`config.mk`:
```
export PLATFORM = ihp-sg13g2
export DESIGN_NAME = regfile_sb_flat
export DESIGN_NICKNAME = d
export VERILOG_FILES = /design/src/rtl/regfile_sb_if.sv /design/src/rtl/regfile_sb.sv /design/src/flat_wrapper.sv
export SDC_FILE = /design/constraint.sdc
export NUM_CORES = 1
export LEC_CHECK = 0
export ABC_AREA = 0
export BUFFER_PORTS_ARGS = -buffer_cell sg13g2_buf_2
export CORE_AREA = 35 35 225 228
export DETAILED_ROUTE_END_ITERATION = 16
export DIE_AREA = 0 0 260 263
export PLACE_DENSITY = 0.43
export SLEW_MARGIN = 30
export SYNTH_ARGS = -nofsm -noshare
export SYNTH_HDL_FRONTEND = slang
export SYNTH_SLANG_ARGS = --single-unit
```
`constraint.sdc`:
```
create_clock -name clk -period 2.5 [get_ports clk]
set_clock_uncertainty 0.1 [all_clocks]
set_input_delay 0.5 -clock clk [delete_from_list [all_inputs] [get_ports clk]]
set_output_delay 0.5 -clock clk [all_outputs]
set_load 0.02 [all_outputs]
```
`src/rtl/regfile_sb_if.sv`:
```
// Register file bus: read ports, issue scoreboard port, writeback port.
interface regfile_sb_if #(
  parameter int DATA_W = 8,
  parameter int ADDR_W = 3
);
  logic [ADDR_W-1:0] ra1;
  logic [ADDR_W-1:0] ra2;
  logic [DATA_W-1:0] rd1;
  logic [DATA_W-1:0] rd2;
  logic              busy1;
  logic              busy2;
  logic              iss_valid;
  logic [ADDR_W-1:0] iss_rd;
  logic              wb_en;
  logic [ADDR_W-1:0] wb_addr;
  logic [DATA_W-1:0] wb_data;
  logic [ADDR_W:0]   pend_cnt;

  // Decode/writeback side drives addresses and data.
  modport master (
    output ra1, ra2, iss_valid, iss_rd, wb_en, wb_addr, wb_data,
    input  rd1, rd2, busy1, busy2, pend_cnt
  );

  // Register file side.
  modport slave (
    input  ra1, ra2, iss_valid, iss_rd, wb_en, wb_addr, wb_data,
    output rd1, rd2, busy1, busy2, pend_cnt
  );
endinterface

```
`src/rtl/regfile_sb.sv`:
```
// Parametrised register file with write-to-read bypass, optional hardwired
// zero register and a per-register pending bit for in-flight writebacks.
module regfile_sb #(
  parameter int DATA_W   = 8,
  parameter int ADDR_W   = 3,
  parameter int NREG     = 8,
  parameter int ZERO_REG = 1
) (
  input  logic        clk,
  input  logic        rst_n,
  regfile_sb_if.slave bus
);

  logic [DATA_W-1:0] regs_q [NREG];
  logic [NREG-1:0]   pend_q;
  logic [NREG-1:0]   pend_d;
  logic [ADDR_W:0]   pend_cnt_q;
  logic [ADDR_W:0]   pend_cnt_d;
  logic              wb_legal;
  logic              iss_legal;

  // An address is usable if it names a real register and is not the zero register.
  function automatic logic addr_legal(input logic [ADDR_W-1:0] a);
    return (32'(a) < NREG) && !((ZERO_REG != 0) && (a == '0));
  endfunction

  assign wb_legal  = bus.wb_en && addr_legal(bus.wb_addr);
  assign iss_legal = bus.iss_valid && addr_legal(bus.iss_rd);

  // Scoreboard next state: a new issue outranks a completing writeback.
  always_comb begin
    pend_d = pend_q;
    for (int i = 0; i < NREG; i++) begin
      if (iss_legal && (bus.iss_rd == ADDR_W'(i))) begin
        pend_d[i] = 1'b1;
      end else if (wb_legal && (bus.wb_addr == ADDR_W'(i))) begin
        pend_d[i] = 1'b0;
      end
    end
  end

  // Popcount of the next pending vector so pend_cnt lines up with pend_q.
  always_comb begin
    pend_cnt_d = '0;
    for (int i = 0; i < NREG; i++) begin
      pend_cnt_d = pend_cnt_d + (ADDR_W+1)'(pend_d[i]);
    end
  end

  // Storage write and scoreboard update; reset drops any in-flight write.
  always_ff @(posedge clk) begin
    if (!rst_n) begin
      for (int i = 0; i < NREG; i++) begin
        regs_q[i] <= '0;
      end
      pend_q     <= '0;
      pend_cnt_q <= '0;
    end else begin
      for (int i = 0; i < NREG; i++) begin
        if (wb_legal && (bus.wb_addr == ADDR_W'(i))) begin
          regs_q[i] <= bus.wb_data;
        end
      end
      pend_q     <= pend_d;
      pend_cnt_q <= pend_cnt_d;
    end
  end

  // Read port 1: zero for unusable addresses, bypass on same-cycle writeback.
  always_comb begin
    bus.rd1   = '0;
    bus.busy1 = 1'b0;
    if (addr_legal(bus.ra1)) begin
      if (wb_legal && (bus.wb_addr == bus.ra1)) begin
        bus.rd1 = bus.wb_data;
      end else begin
        bus.rd1   = regs_q[bus.ra1];
        bus.busy1 = pend_q[bus.ra1];
      end
    end
  end

  // Read port 2: same rules as port 1.
  always_comb begin
    bus.rd2   = '0;
    bus.busy2 = 1'b0;
    if (addr_legal(bus.ra2)) begin
      if (wb_legal && (bus.wb_addr == bus.ra2)) begin
        bus.rd2 = bus.wb_data;
      end else begin
        bus.rd2   = regs_q[bus.ra2];
        bus.busy2 = pend_q[bus.ra2];
      end
    end
  end

  assign bus.pend_cnt = pend_cnt_q;

endmodule

```
`src/flat_wrapper.sv`:
```
// flat-port wrapper written by rule: the top's interface ports become plain ports
module regfile_sb_flat 
#(
  parameter int DATA_W   = 8,
  parameter int ADDR_W   = 3,
  parameter int NREG     = 8,
  parameter int ZERO_REG = 1
)
  (clk, rst_n, bus_ra1, bus_ra2, bus_iss_valid, bus_iss_rd, bus_wb_en, bus_wb_addr, bus_wb_data, bus_rd1, bus_rd2, bus_busy1, bus_busy2, bus_pend_cnt);
  regfile_sb_if #(.DATA_W(DATA_W), .ADDR_W(ADDR_W)) bus_i ();
  input  logic clk;
  input  logic rst_n;
  input wire logic [$bits(bus_i.ra1)-1:0] bus_ra1;
  input wire logic [$bits(bus_i.ra2)-1:0] bus_ra2;
  input wire logic [$bits(bus_i.iss_valid)-1:0] bus_iss_valid;
  input wire logic [$bits(bus_i.iss_rd)-1:0] bus_iss_rd;
  input wire logic [$bits(bus_i.wb_en)-1:0] bus_wb_en;
  input wire logic [$bits(bus_i.wb_addr)-1:0] bus_wb_addr;
  input wire logic [$bits(bus_i.wb_data)-1:0] bus_wb_data;
  output wire logic [$bits(bus_i.rd1)-1:0] bus_rd1;
  output wire logic [$bits(bus_i.rd2)-1:0] bus_rd2;
  output wire logic [$bits(bus_i.busy1)-1:0] bus_busy1;
  output wire logic [$bits(bus_i.busy2)-1:0] bus_busy2;
  output wire logic [$bits(bus_i.pend_cnt)-1:0] bus_pend_cnt;
  assign bus_i.ra1 = bus_ra1;
  assign bus_i.ra2 = bus_ra2;
  assign bus_i.iss_valid = bus_iss_valid;
  assign bus_i.iss_rd = bus_iss_rd;
  assign bus_i.wb_en = bus_wb_en;
  assign bus_i.wb_addr = bus_wb_addr;
  assign bus_i.wb_data = bus_wb_data;
  assign bus_rd1 = bus_i.rd1;
  assign bus_rd2 = bus_i.rd2;
  assign bus_busy1 = bus_i.busy1;
  assign bus_busy2 = bus_i.busy2;
  assign bus_pend_cnt = bus_i.pend_cnt;
  regfile_sb #(.DATA_W(DATA_W), .ADDR_W(ADDR_W), .NREG(NREG), .ZERO_REG(ZERO_REG)) u_core (.clk(clk), .rst_n(rst_n), .bus(bus_i));
endmodule
```
* Word-level counts from Yosys, hierarchy flattened
Memory sizes are Yosys's and may differ from the RTL's.
Cells that the tools add are included.
** Operators by class
- $add $sub $neg :: 7
- $lt $le $gt $ge :: 2
- Equal/unequal tests :: 16
- Mux-type cells :: 61
- Bitwise logic cells :: 8
- Reductions and logical operators :: 26
** Operators by type and width (number)
- 8-bit 2-to-1 mux :: 12
- 1-bit 2-to-1 mux :: 47
- 4-bit by 1-bit adder with 4-bit output :: 6
- 3-bit equality test (second input constant) :: 8
- 1-bit logical AND :: 20
- 3-bit by 2-bit equality test with 1-bit output (second input constant) :: 4
- 3-bit zero test :: 4
- 3-bit by 4-bit less-than comparator with 1-bit output (second input constant) :: 2
- 1-bit OR :: 8
- 1-bit binary-select mux with 3-bit select :: 2
- 3-bit by 1-bit equality test with 1-bit output (second input constant) :: 2
- 3-bit equality test :: 2
- 1-bit by 1-bit adder with 2-bit output :: 1
- 1-bit zero test :: 2
** Word-level totals
- Bits in registers :: 12
- Memory bits (writable) :: 64
- Input bits :: 24
- Output and inout port bits :: 22
- Word-level logic and storage cells :: 123
- Memories :: 1
** Memories
- u_core.regs_q :: words 8, width 8, read ports 2, clocked after Yosys merged registers in 0, write ports 8, line regfile_sb.sv:14 : logic [DATA_W-1:0] regs_q [NREG];

* Logic depth before layout (Yosys ltp)
Gate-level depths: netlist of the first run.
- Depth after elaboration :: 13
- Gate-level depth with buffers :: 9
- Gate-level depth less buffers :: 7

* Worst setup path after synthesis of the first run
Ideal clock, no wire load.
- Kind :: input-to-output
- Start :: input port bus_ra1[2]
- End :: output port bus_rd1[1]
- Arrival time :: 1671 ps
- Data required time :: 1900 ps
- Setup slack :: 229 ps
- Cell stages on the path :: 7
- Buffers on the path :: 3
- Cells stage by stage :: buf_1 -> buf_1 -> buf_1 -> mux2_1 -> a221oi_1 -> nor3_1 -> a21o_1
** On the way
- Word-level cells in the longest chain between the ends :: 4
- Elaborated cells between the ends (all ways) :: 6
- Classes of those cells :: eq/ne (1); mux (2); reduce/logical (2); memory (1)
** Ends and longest elaborated chain
- start: declaration :: line flat_wrapper.sv:13 : input wire logic [$bits(bus_i.ra1)-1:0] bus_ra1;
- branches (longest 3 deep; another with memory 8 x 8 bit)
- 8-bit 2-to-1 mux * :: line regfile_sb.sv:73 : if (addr_legal(bus.ra1)) begin
- end: declaration :: line flat_wrapper.sv:20 : output wire logic [$bits(bus_i.rd1)-1:0] bus_rd1;
Mark *: on every way between the ends.

* Worst setup path in the final report of the first run
- Start :: input port bus_wb_addr[2]
- End :: output port bus_rd1[2]
** On the way
- Word-level cells in the longest chain between the ends :: 6
- Elaborated cells between the ends (all ways) :: 7
- Classes of those cells :: eq/ne (1); mux (2); reduce/logical (4)
** Ends and longest elaborated chain
- start: declaration :: line flat_wrapper.sv:18 : input wire logic [$bits(bus_i.wb_addr)-1:0] bus_wb_addr;
- 3-bit zero test :: line regfile_sb.sv:24 : return (32'(a) < NREG) && !((ZERO_REG != 0) && (a == '0));
- 1-bit zero test :: line regfile_sb.sv:24
- 1-bit logical AND :: line regfile_sb.sv:27 : assign wb_legal = bus.wb_en && addr_legal(bus.wb_addr);
- 1-bit logical AND * :: line regfile_sb.sv:74 : if (wb_legal && (bus.wb_addr == bus.ra1)) begin
- 8-bit 2-to-1 mux * :: line regfile_sb.sv:74
- 8-bit 2-to-1 mux * :: line regfile_sb.sv:73
Mark *: on every way between the ends. The rest lies on a longest branch, timed or not.

==> results.json, run 1 <==
{
  "cts_tree": "done",
  "synth_comb_area_leader": "multiplexers",
  "viasPerCell": 6.210,
  "postCtsSetupBuffers": 0,
  "dp_slack_ns": 0.1804,
  "postCtsHoldBufs": 0,
  "gp_congestion": 0.4963,
  "core_area_um2": 35830,
  "first_pass_iters": 4,
  "cts-resized-gates": 0,
  "crit_top_cell": "buf_2",
  "dr_wl_metal4_um": 681,
  "setup_ws_ns": 0.1702,
  "max-slew-margin-rel_pct": 78.68,
  "grt_overflow_total": 0,
  "cpMaxStageDelayCell": "buf_1",
  "hold_viol_final": 0,
  "max_freq_mhz": 429.2,
  "routed_wl_um": 21590,
  "slew_violations": 0,
  "yosysSeqAreaShare_pct": 40.02,
  "syn_avg_cell_area_um2": 16.64,
  "grt_pass1_vias": 4158,
  "clockBufferDepth": 2,
  "route.detailed.drc": 0,
  "die_h_um": 263,
  "drv_fanout": 1,
  "setup_viol": 0,
  "crit_required_ns": 1.90,
  "cp-end-kind": "output pin",
  "worst-path-buf-inv": 5,
  "root_buffer": "buf_8",
  "power_density_nw_per_um2": 321.2,
  "ys_warn_count": 1,
  "swShare_pct": 18.82,
  "period_share_pct": 93.19,
  "worst-path-max-fanout": 6,
  "antenna_found_initial": 0,
  "areaGrowthSynthToFinish_pct": 20.90,
  "cts_buffers": 17,
  "p_seq_share_pct": 47.0,
  "n_antenna_cell": 0,
  "hpwl_um": 16840,
  "route.metal3.wl_um": 10360,
  "synthMuxAreaShare_pct": 19.64,
  "min_period_ns": 2.330,
  "violations": "max-fanout violations",
  "power.switching_mw": 0.5994,
  "finalNonFillerCells": 638,
  "vdd_drop_max_v": 0.006310,
  "clk_latency_ns": 0.30,
  "grt_start_max_net_pins": 17,
  "ant_nets": 0,
  "pin_count": 46,
  "die-area_um2": 68380,
  "port-buffer-count": 45,
  "internal_power_mw": 2.584,
  "worstHoldPathType": "flop to flop",
  "synth.distinct_cells": 33,
  "initial_core_util_pct": 22.89,
  "pwr-share-comb_pct": 9.3,
  "cts_sinks": 67,
  "clkPwrFrac_pct": 43.7,
  "synth_top_area_share_pct": 40.02,
  "dp_cells": 608,
  "grt_pass1_wl_um": 31900,
  "arrival_ns": 1.73,
  "yosysTopAreaCell": "dfrbpq_1",
  "yosys.area_share.simple_pct": 17.59,
  "rsz0062_at_grt": "no",
  "drive_gt1_share_pct": 11.13,
  "start_kind": "primary input",
  "synthCells": 493,
  "worst-setup-path-type": "primary input to output pin",
  "critPathTopFamily": "buffers and inverters",
  "synthXorXnorAreaFrac_pct": 0.8848,
  "layout.nets": 651,
  "wire_per_inst_um": 33.83,
  "track_usage_pct": 4.213,
  "fp.dieW_um": 260,
  "drt_iter0_drc": 198,
  "fillerInstances": 2457,
  "status": "complete, but fails checks",
  "wl_metal2_um": 10510,
  "tns_ns": 0,
  "leakagePower_nw": 1661,
  "synthesis.area_um2": 8203,
  "path_cells": "buf_2 > buf_1 > nor3_1 > a21oi_1 > or3_1 > a21oi_1 > buf_1 > buf_2 > nor3_1 > a21o_1 > buf_2",
  "drv_cap": 0,
  "synth_area_leaders": "dfrbpq_1 40%, mux2_1 11%, mux4_1 8.4%, a21oi_1 5.2%, o21ai_1 4.6%",
  "tightest_slew_ns": 0.5347,
  "synth_compound_area_share_pct": 15.83,
  "tap_cells": 0,
  "cts.reportedPaths.clkPinSlew_ns": 0.03,
  "fp-row-count": 50,
  "max_stage_delay_ns": 0.15,
  "route.vias.total": 3962,
  "synth_seq_cells": 67,
  "synth-main-ff-cell": "dfrbpq_1",
  "htreeDepth": 4
}
-- final timing paths --
path	slack [ns]	end	depth (start not counted)	from
min	0.22	u_core.regs_q[6][0]	2	u_core.regs_q[6][0]
max reg2reg	1.09	u_core.bus.pend_cnt[1]	6	u_core.pend_q[1]
max	0.17	bus_rd1[2]	11	bus_wb_addr[2]
min reg2reg	0.22	u_core.regs_q[6][0]	2	u_core.regs_q[6][0]
-- final cells by class --
cell class	instances	area, um^2	share of cell area [%]
timing repair buffer	102	863.7	8.708
multi-input combinational	365	4425	44.62
clock buffer	17	749.3	7.556
sequential	67	3282	33.10
tie	68	493.5	4.976
inverter	6	32.66	0.3293
clock inverter	13	70.76	0.7135
-- stage by stage --
stage	power [mW]	hold WS, ns	cell area, um^2	util [%]
2_1_floorplan	1.715	0.1929	8682	-
3_3_place_gp	1.808	0.2095	9097	25.39
3_5_place_dp	1.809	0.2141	9097	25.39
4_1_cts	3.211	0.2218	9918	27.68
5_1_grt	3.293	0.2422	9918	27.68
6_report	3.185	0.2173	9918	27.68
-- flip-flops by register name (all words and copies together) (netlist names) --
| register | count |
|---|---|
| u_core.regs_q | 56 |
| u_core.pend_q | 7 |
| u_core.bus.pend_cnt | 4 |
-- worst reg2reg max path: stages (launching register included) --
cell	delay (ns)
dfrbpq_1	0.21
o21ai_1	0.11
a221oi_1	0.28
or3_1	0.19
a21o_1	0.14
nand3_1	0.11
mux2_1	0.15
-- cell usage in the layout (no fill, tap or decap), types with 4 or more instances in the layout --
cell / instances
and2_1: 38
nor2_1: 19
a21oi_1: 47
nor3_1: 13
nand2b_1: 4
mux4_1: 18
a22oi_1: 11
buf_2: 50
a221oi_1: 15
mux2_1: 51
nand3_1: 8
inv_1: 19
buf_16: 16
dfrbpq_1: 67
tiehi: 67
xnor2_1: 4
o21ai_1: 42
nor2b_1: 14
nand4_1: 6
nand2_1: 45
a21o_1: 11
buf_1: 50
-- synth_stat cells, types with 4 or more instances --
| library cell | instances |
|---|---|
| a21o_1 | 11 |
| a21oi_1 | 47 |
| a221oi_1 | 15 |
| a22oi_1 | 11 |
| and2_1 | 38 |
| buf_1 | 43 |
| buf_2 | 5 |
| dfrbpq_1 | 67 |
| inv_1 | 6 |
| mux2_1 | 51 |
| mux4_1 | 18 |
| nand2_1 | 45 |
| nand2b_1 | 4 |
| nand3_1 | 8 |
| nand4_1 | 6 |
| nor2_1 | 19 |
| nor2b_1 | 14 |
| nor3_1 | 13 |
| o21ai_1 | 42 |
| xnor2_1 | 4 |
-- metal layers --
layer,global-route usage [%],vias up,part of all wire (%)
Metal5,0,-,0.14
Metal4,0,2,3.2
Metal3,7.260,83,48
Metal2,9.844,1835,49
Metal1,-,2042,-
-- cell families after synthesis --
family                    Yosys count
and+or+nand+nor                   164
AOI/OAI and AO/OA                 127
muxes                              69
DFF                                67
buffers and inverters              59
xor gates and xnor gates            5
other                               2
-- power by group through the flow --
| stage | sequential [mW] | clock, mW | combinational [mW] |
|---|---|---|---|
| global placement | 1.51 | 0 | 0.298 |
| global route | 1.50 | 1.47 | 0.328 |
| floorplan | 1.51 | 0 | 0.208 |
| detailed placement | 1.51 | 0 | 0.299 |
| CTS | 1.50 | 1.41 | 0.300 |
| finish | 1.50 | 1.39 | 0.297 |
(Power assumes the default switching activity.)
==> run 2: changes to the inputs <==
--- a/config.mk
+++ b/config.mk
@@ -7,10 +7,12 @@
 export LEC_CHECK = 0
 export ABC_AREA = 0
 export BUFFER_PORTS_ARGS = -buffer_cell sg13g2_buf_2
-export CORE_AREA = 35 35 225 228
+export CELL_PAD_IN_SITES_DETAIL_PLACEMENT = 1
+export CELL_PAD_IN_SITES_GLOBAL_PLACEMENT = 1
+export CORE_AREA = 35 35 167 170
 export DETAILED_ROUTE_END_ITERATION = 16
-export DIE_AREA = 0 0 260 263
-export PLACE_DENSITY = 0.43
+export DIE_AREA = 0 0 202 205
+export PLACE_DENSITY = 0.86
 export SLEW_MARGIN = 30
 export SYNTH_ARGS = -nofsm -noshare
 export SYNTH_HDL_FRONTEND = slang
==> run 2 against run 1 <==
The run still ends with max-fanout violations unresolved. Via count up 6.0%. Clock power down 39%. Wire length down 2.5%. Highest routed layer is now Metal4. Largest cell class unchanged. Clock-buffer cell count unchanged. Critical path depth down 1.
==> results.json, run 2 (synthesized netlist as in run 1, its figures left out) <==
{
  "r2r_cells": 6,
  "fin_util_pct": 56.45,
  "cts.reportedPaths.clkPinSlew_ns": 0.03,
  "route.detailed.drc": 0,
  "tap_cells": 0,
  "viasPerCell": 6.611,
  "hpwl_um": 15700,
  "slew_violations": 0,
  "tns_ns": 0,
  "grt-busiest-layer": "Metal2",
  "arrival_ns": 1.70,
  "drv_cap": 0,
  "power_density_nw_per_um2": 276.2,
  "largest_register": "u_core.regs_q",
  "min_path_cells": 2,
  "areaGrowthSynthToFinish_pct": 16.32,
  "setup_viol": 0,
  "n_antenna_cell": 0,
  "drt_iter0_drc": 343,
  "die_h_um": 205,
  "vdd_drop_max_v": 0.002714,
  "layout.nets": 648,
  "gp_congestion": 0.4966,
  "leakagePower_nw": 438.9,
  "violations": "max-fanout violations",
  "worst-setup-path-type": "primary input to output pin",
  "period_share_pct": 91.99,
  "initial_core_util_pct": 48.53,
  "gr-usage-metal3_pct": 9.647,
  "clockBufferDepth": 2,
  "worst-path-max-fanout": 6,
  "first_pass_iters": 5,
  "grt_overflow_total": 0,
  "rsz0062_at_grt": "no",
  "clk_latency_ns": 0.34,
  "ant_nets": 0,
  "crit_required_ns": 1.90,
  "cts_tree": "done",
  "largest_reg_flops": 56,
  "route.vias.total": 4198,
  "fp-row-count": 34,
  "max-slew-margin-rel_pct": 81.47,
  "routed_wl_um": 21050,
  "cts-resized-gates": 0,
  "drive_gt1_share_pct": 11.02,
  "die-area_um2": 41410,
  "drv_fanout": 1,
  "start_kind": "primary input",
  "pin_count": 46,
  "wire_per_inst_um": 33.16,
  "grt_pass1_wl_um": 32620,
  "antenna_found_initial": 0,
  "grt_pass1_vias": 4393,
  "grt_use_metal2_pct": 18.98,
  "cp-end-kind": "output pin",
  "cts_sinks": 67,
  "hold_viol_final": 0,
  "root_buffer": "buf_4",
  "grt_start_max_net_pins": 17,
  "track_usage_pct": 6.910,
  "tightest_slew_ns": 0.4646,
  "postCtsSetupBuffers": 0,
  "postCtsHoldBufs": 0,
  "fp.dieW_um": 202,
  "final_cell_mix": "67 x dfrbpq_1, 67 x tiehi, 51 x mux2_1, 48 x buf_2, 48 x buf_1",
  "min_period_ns": 2.300,
  "core_area_um2": 16900,
  "htreeDepth": 4,
  "max_freq_mhz": 434.8,
  "status": "complete, but fails checks",
  "port-buffer-count": 45,
  "worstHoldPathType": "flop to flop",
  "use_metal4_pct": 0.08391,
  "cts_buffers": 17
}
==> run 2: final timing paths <==
path,from,to,slack (ns)
min reg2reg,u_core.regs_q[6][0],u_core.regs_q[6][0],0.23
min,u_core.regs_q[6][0],u_core.regs_q[6][0],0.23
max,bus_wb_addr[2],bus_rd2[3],0.20
max reg2reg,u_core.pend_q[2],u_core.bus.pend_cnt[1],1.00
==> run 2: per-layer routing <==
layer | routed length (um) | vias to the layer above
Metal1 | - | 2048
Metal2 | 11750 | 2002
Metal3 | 8351 | 148
Metal4 | 955 | 0
Metal5 | 0 | -
==> run 2: metrics by stage <==
stage	hold slack (ns)	total power, mW	instance area (um^2)	setup WS [ns]	cells
2_1_floorplan	0.1929	1.715	8682	0.2290	559
3_3_place_gp	0.2073	1.793	9079	0.2102	605
3_5_place_dp	0.2143	1.803	9079	0.1948	605
4_1_cts	0.2245	2.647	9542	0.1997	635
5_1_grt	0.2377	2.732	9542	0.1121	635
6_report	0.2253	2.635	9542	0.2001	635
==> run 2: power by group <==
part | internal (mW) | switching (mW) | total, mW
clock | 0.498 | 0.343 | 0.842
sequential | 1.48 | 0.0131 | 1.49
combinational | 0.128 | 0.171 | 0.299
==> run 2: worst max-delay path, cell delays in order <==
cell	delay, ns
buf_2	0.09
inv_1	0.05
nor3_1	0.10
a21oi_1	0.05
or3_1	0.14
a21oi_1	0.34
buf_8	0.18
nand2_1	0.06
o21ai_1	0.06
buf_2	0.14
==> run 2: final cells by class <==
cell class / count / area (um^2)
multi-input cells: 365 / 4425
flip-flops and latches: 67 / 3282
fillers: 1148 / 7361
repair buffers: 99 / 845.5
clock inverters: 13 / 70.76
inverters: 6 / 32.66
clock buffers: 17 / 391.9
tie cells: 68 / 493.5
==> run 3: changes to the inputs <==
==> constraint.sdc (replaced) <==
create_clock -name clk -period 2.3 [get_ports clk]
set_clock_uncertainty 0.1 [all_clocks]
set_input_delay 0.46 -clock clk [delete_from_list [all_inputs] [get_ports clk]]
set_output_delay 0.46 -clock clk [all_outputs]
set_load 0.02 [all_outputs]
==> run 3 against run 2 <==
The run still ends with max-fanout violations unresolved. Die area unchanged. Via count up 0.26%. Sequential cell count unchanged. Register-to-register slack worse by 0.13 ns. Non-clock buffer count up 2. Utilization up 0.16 points. Largest power group unchanged.
==> results.json, run 3 (synthesized netlist as in run 1, its figures left out) <==
{
  "power_density_nw_per_um2": 298.8,
  "wire_per_inst_um": 32.14,
  "vdd_drop_max_v": 0.004044,
  "violations": "max-fanout violations",
  "routed_wl_um": 20470,
  "drv_fanout": 1,
  "core_area_um2": 16900,
  "cts_sinks": 67,
  "max_freq_mhz": 451.8,
  "max_stage_delay_ns": 0.45,
  "final_cell_mix": "67 x dfrbpq_1, 67 x tiehi, 51 x mux2_1, 51 x buf_1, 47 x a21oi_1",
  "worstHoldPathType": "flop to flop",
  "fp-row-count": 34,
  "min_period_ns": 2.213,
  "pin_count": 46,
  "p_total_mw": 2.859,
  "areaGrowthSynthToFinish_pct": 16.66,
  "period_share_pct": 96.23,
  "viasPerCell": 6.608,
  "setup_viol": 0,
  "gp_congestion": 0.4972,
  "grt_pass1_vias": 4294,
  "clockBufferDepth": 2,
  "leakagePower_nw": 435.6,
  "slew_violations": 0,
  "grt_overflow_total": 0,
  "path_cells": "buf_2 > nor2b_1 > a22oi_1 > nor2_1 > a21oi_1 > o21ai_1 > buf_2",
  "start_kind": "primary input",
  "cp-end-kind": "output pin",
  "largest_reg_flops": 56,
  "postCtsHoldBufs": 0,
  "drv_cap": 0,
  "clk_latency_ns": 0.34,
  "largest_register": "u_core.regs_q",
  "arrival_ns": 1.65,
  "worst-path-buf-inv": 2,
  "ant_nets": 0,
  "crit_required_ns": 1.74,
  "root_buffer": "buf_4",
  "route.vias.total": 4209,
  "critPathTopFamily": "simple AND/OR/NAND/NOR gates",
  "die-area_um2": 41410,
  "hold_viol_final": 0,
  "worst-setup-path-type": "primary input to output pin",
  "antenna_found_initial": 0,
  "cts_buffers": 17,
  "cts_tree": "done",
  "max-slew-margin-rel_pct": 80.20,
  "status": "complete, but fails checks",
  "cpMaxStageDelayCell": "nor2b_1",
  "layout.nets": 650,
  "crit_top_cell": "buf_2",
  "track_usage_pct": 6.543,
  "fp.dieW_um": 202,
  "drive_gt1_share_pct": 10.83,
  "route.detailed.drc": 0,
  "grt_pass1_wl_um": 30970,
  "hpwl_um": 15560,
  "cts.reportedPaths.clkPinSlew_ns": 0.03,
  "tns_ns": 0,
  "n_antenna_cell": 0,
  "rsz0062_at_grt": "no",
  "tap_cells": 0,
  "first_pass_iters": 4,
  "worst-path-max-fanout": 8,
  "cts-resized-gates": 0,
  "fin_util_pct": 56.61,
  "postCtsSetupBuffers": 0,
  "grt_start_max_net_pins": 17,
  "tightest_slew_ns": 0.4964,
  "final.hold.worst_slack_ns": 0.2261,
  "drt_iter0_drc": 294,
  "initial_core_util_pct": 48.53,
  "die_h_um": 205,
  "htreeDepth": 4,
  "port-buffer-count": 45
}
## run 3: worst min-delay path, delay by kind of cell, from the launching register on
kind | cells | cell delay, ns
AOI/OAI and AO/OA | 2 | 0.11
DFF | 1 | 0.19
## run 3: where the power goes
| part | total [mW] | switching, mW | internal [mW] |
|---|---|---|---|
| sequential | 1.63 | 0.0143 | 1.61 |
| clock | 0.911 | 0.369 | 0.541 |
| combinational | 0.323 | 0.183 | 0.140 |
| total | 2.86 | 0.567 | 2.29 |
## run 3: final timing paths
path,cells after the start,end,slack (ns),from
worst max-delay path,7,bus_rd2[3],0.09,bus_ra2[0]
worst min-delay path,2,u_core.regs_q[6][3],0.23,u_core.regs_q[6][3]
worst max register to register,6,u_core.bus.pend_cnt[1],0.87,u_core.pend_q[1]
worst min register to register,2,u_core.regs_q[6][3],0.23,u_core.regs_q[6][3]
## run 3: area by class of cell
| type | instances | area (um^2) |
|---|---|---|
| clock buffers | 17 | 391.9 |
| clock inverters | 13 | 70.76 |
| fillers | 1165 | 7334 |
| inverters | 6 | 32.66 |
| multi-input cells | 365 | 4425 |
| flip-flops and latches | 67 | 3282 |
| tie cells | 68 | 493.5 |
| repair buffers | 101 | 872.7 |
## run 3: metal layers
metal	up-vias	wire length, um	GRT usage [%]
Metal2	1986	11210	17.96
Metal1	2057	-	-
Metal4	2	1276	0.4196
Metal5	-	15	0
Metal3	164	7967	8.886
## run 3: per-stage QoR
step | setup WS [ns] | instance area (um^2) | cells
after CTS | 0.08671 | 9569 | 637
after detailed placement | 0.1147 | 9106 | 607
final | 0.08672 | 9569 | 637
after global placement | 0.1516 | 9106 | 607
after global routing | 0.001563 | 9569 | 637
after floorplan | 0.1090 | 8682 | 559
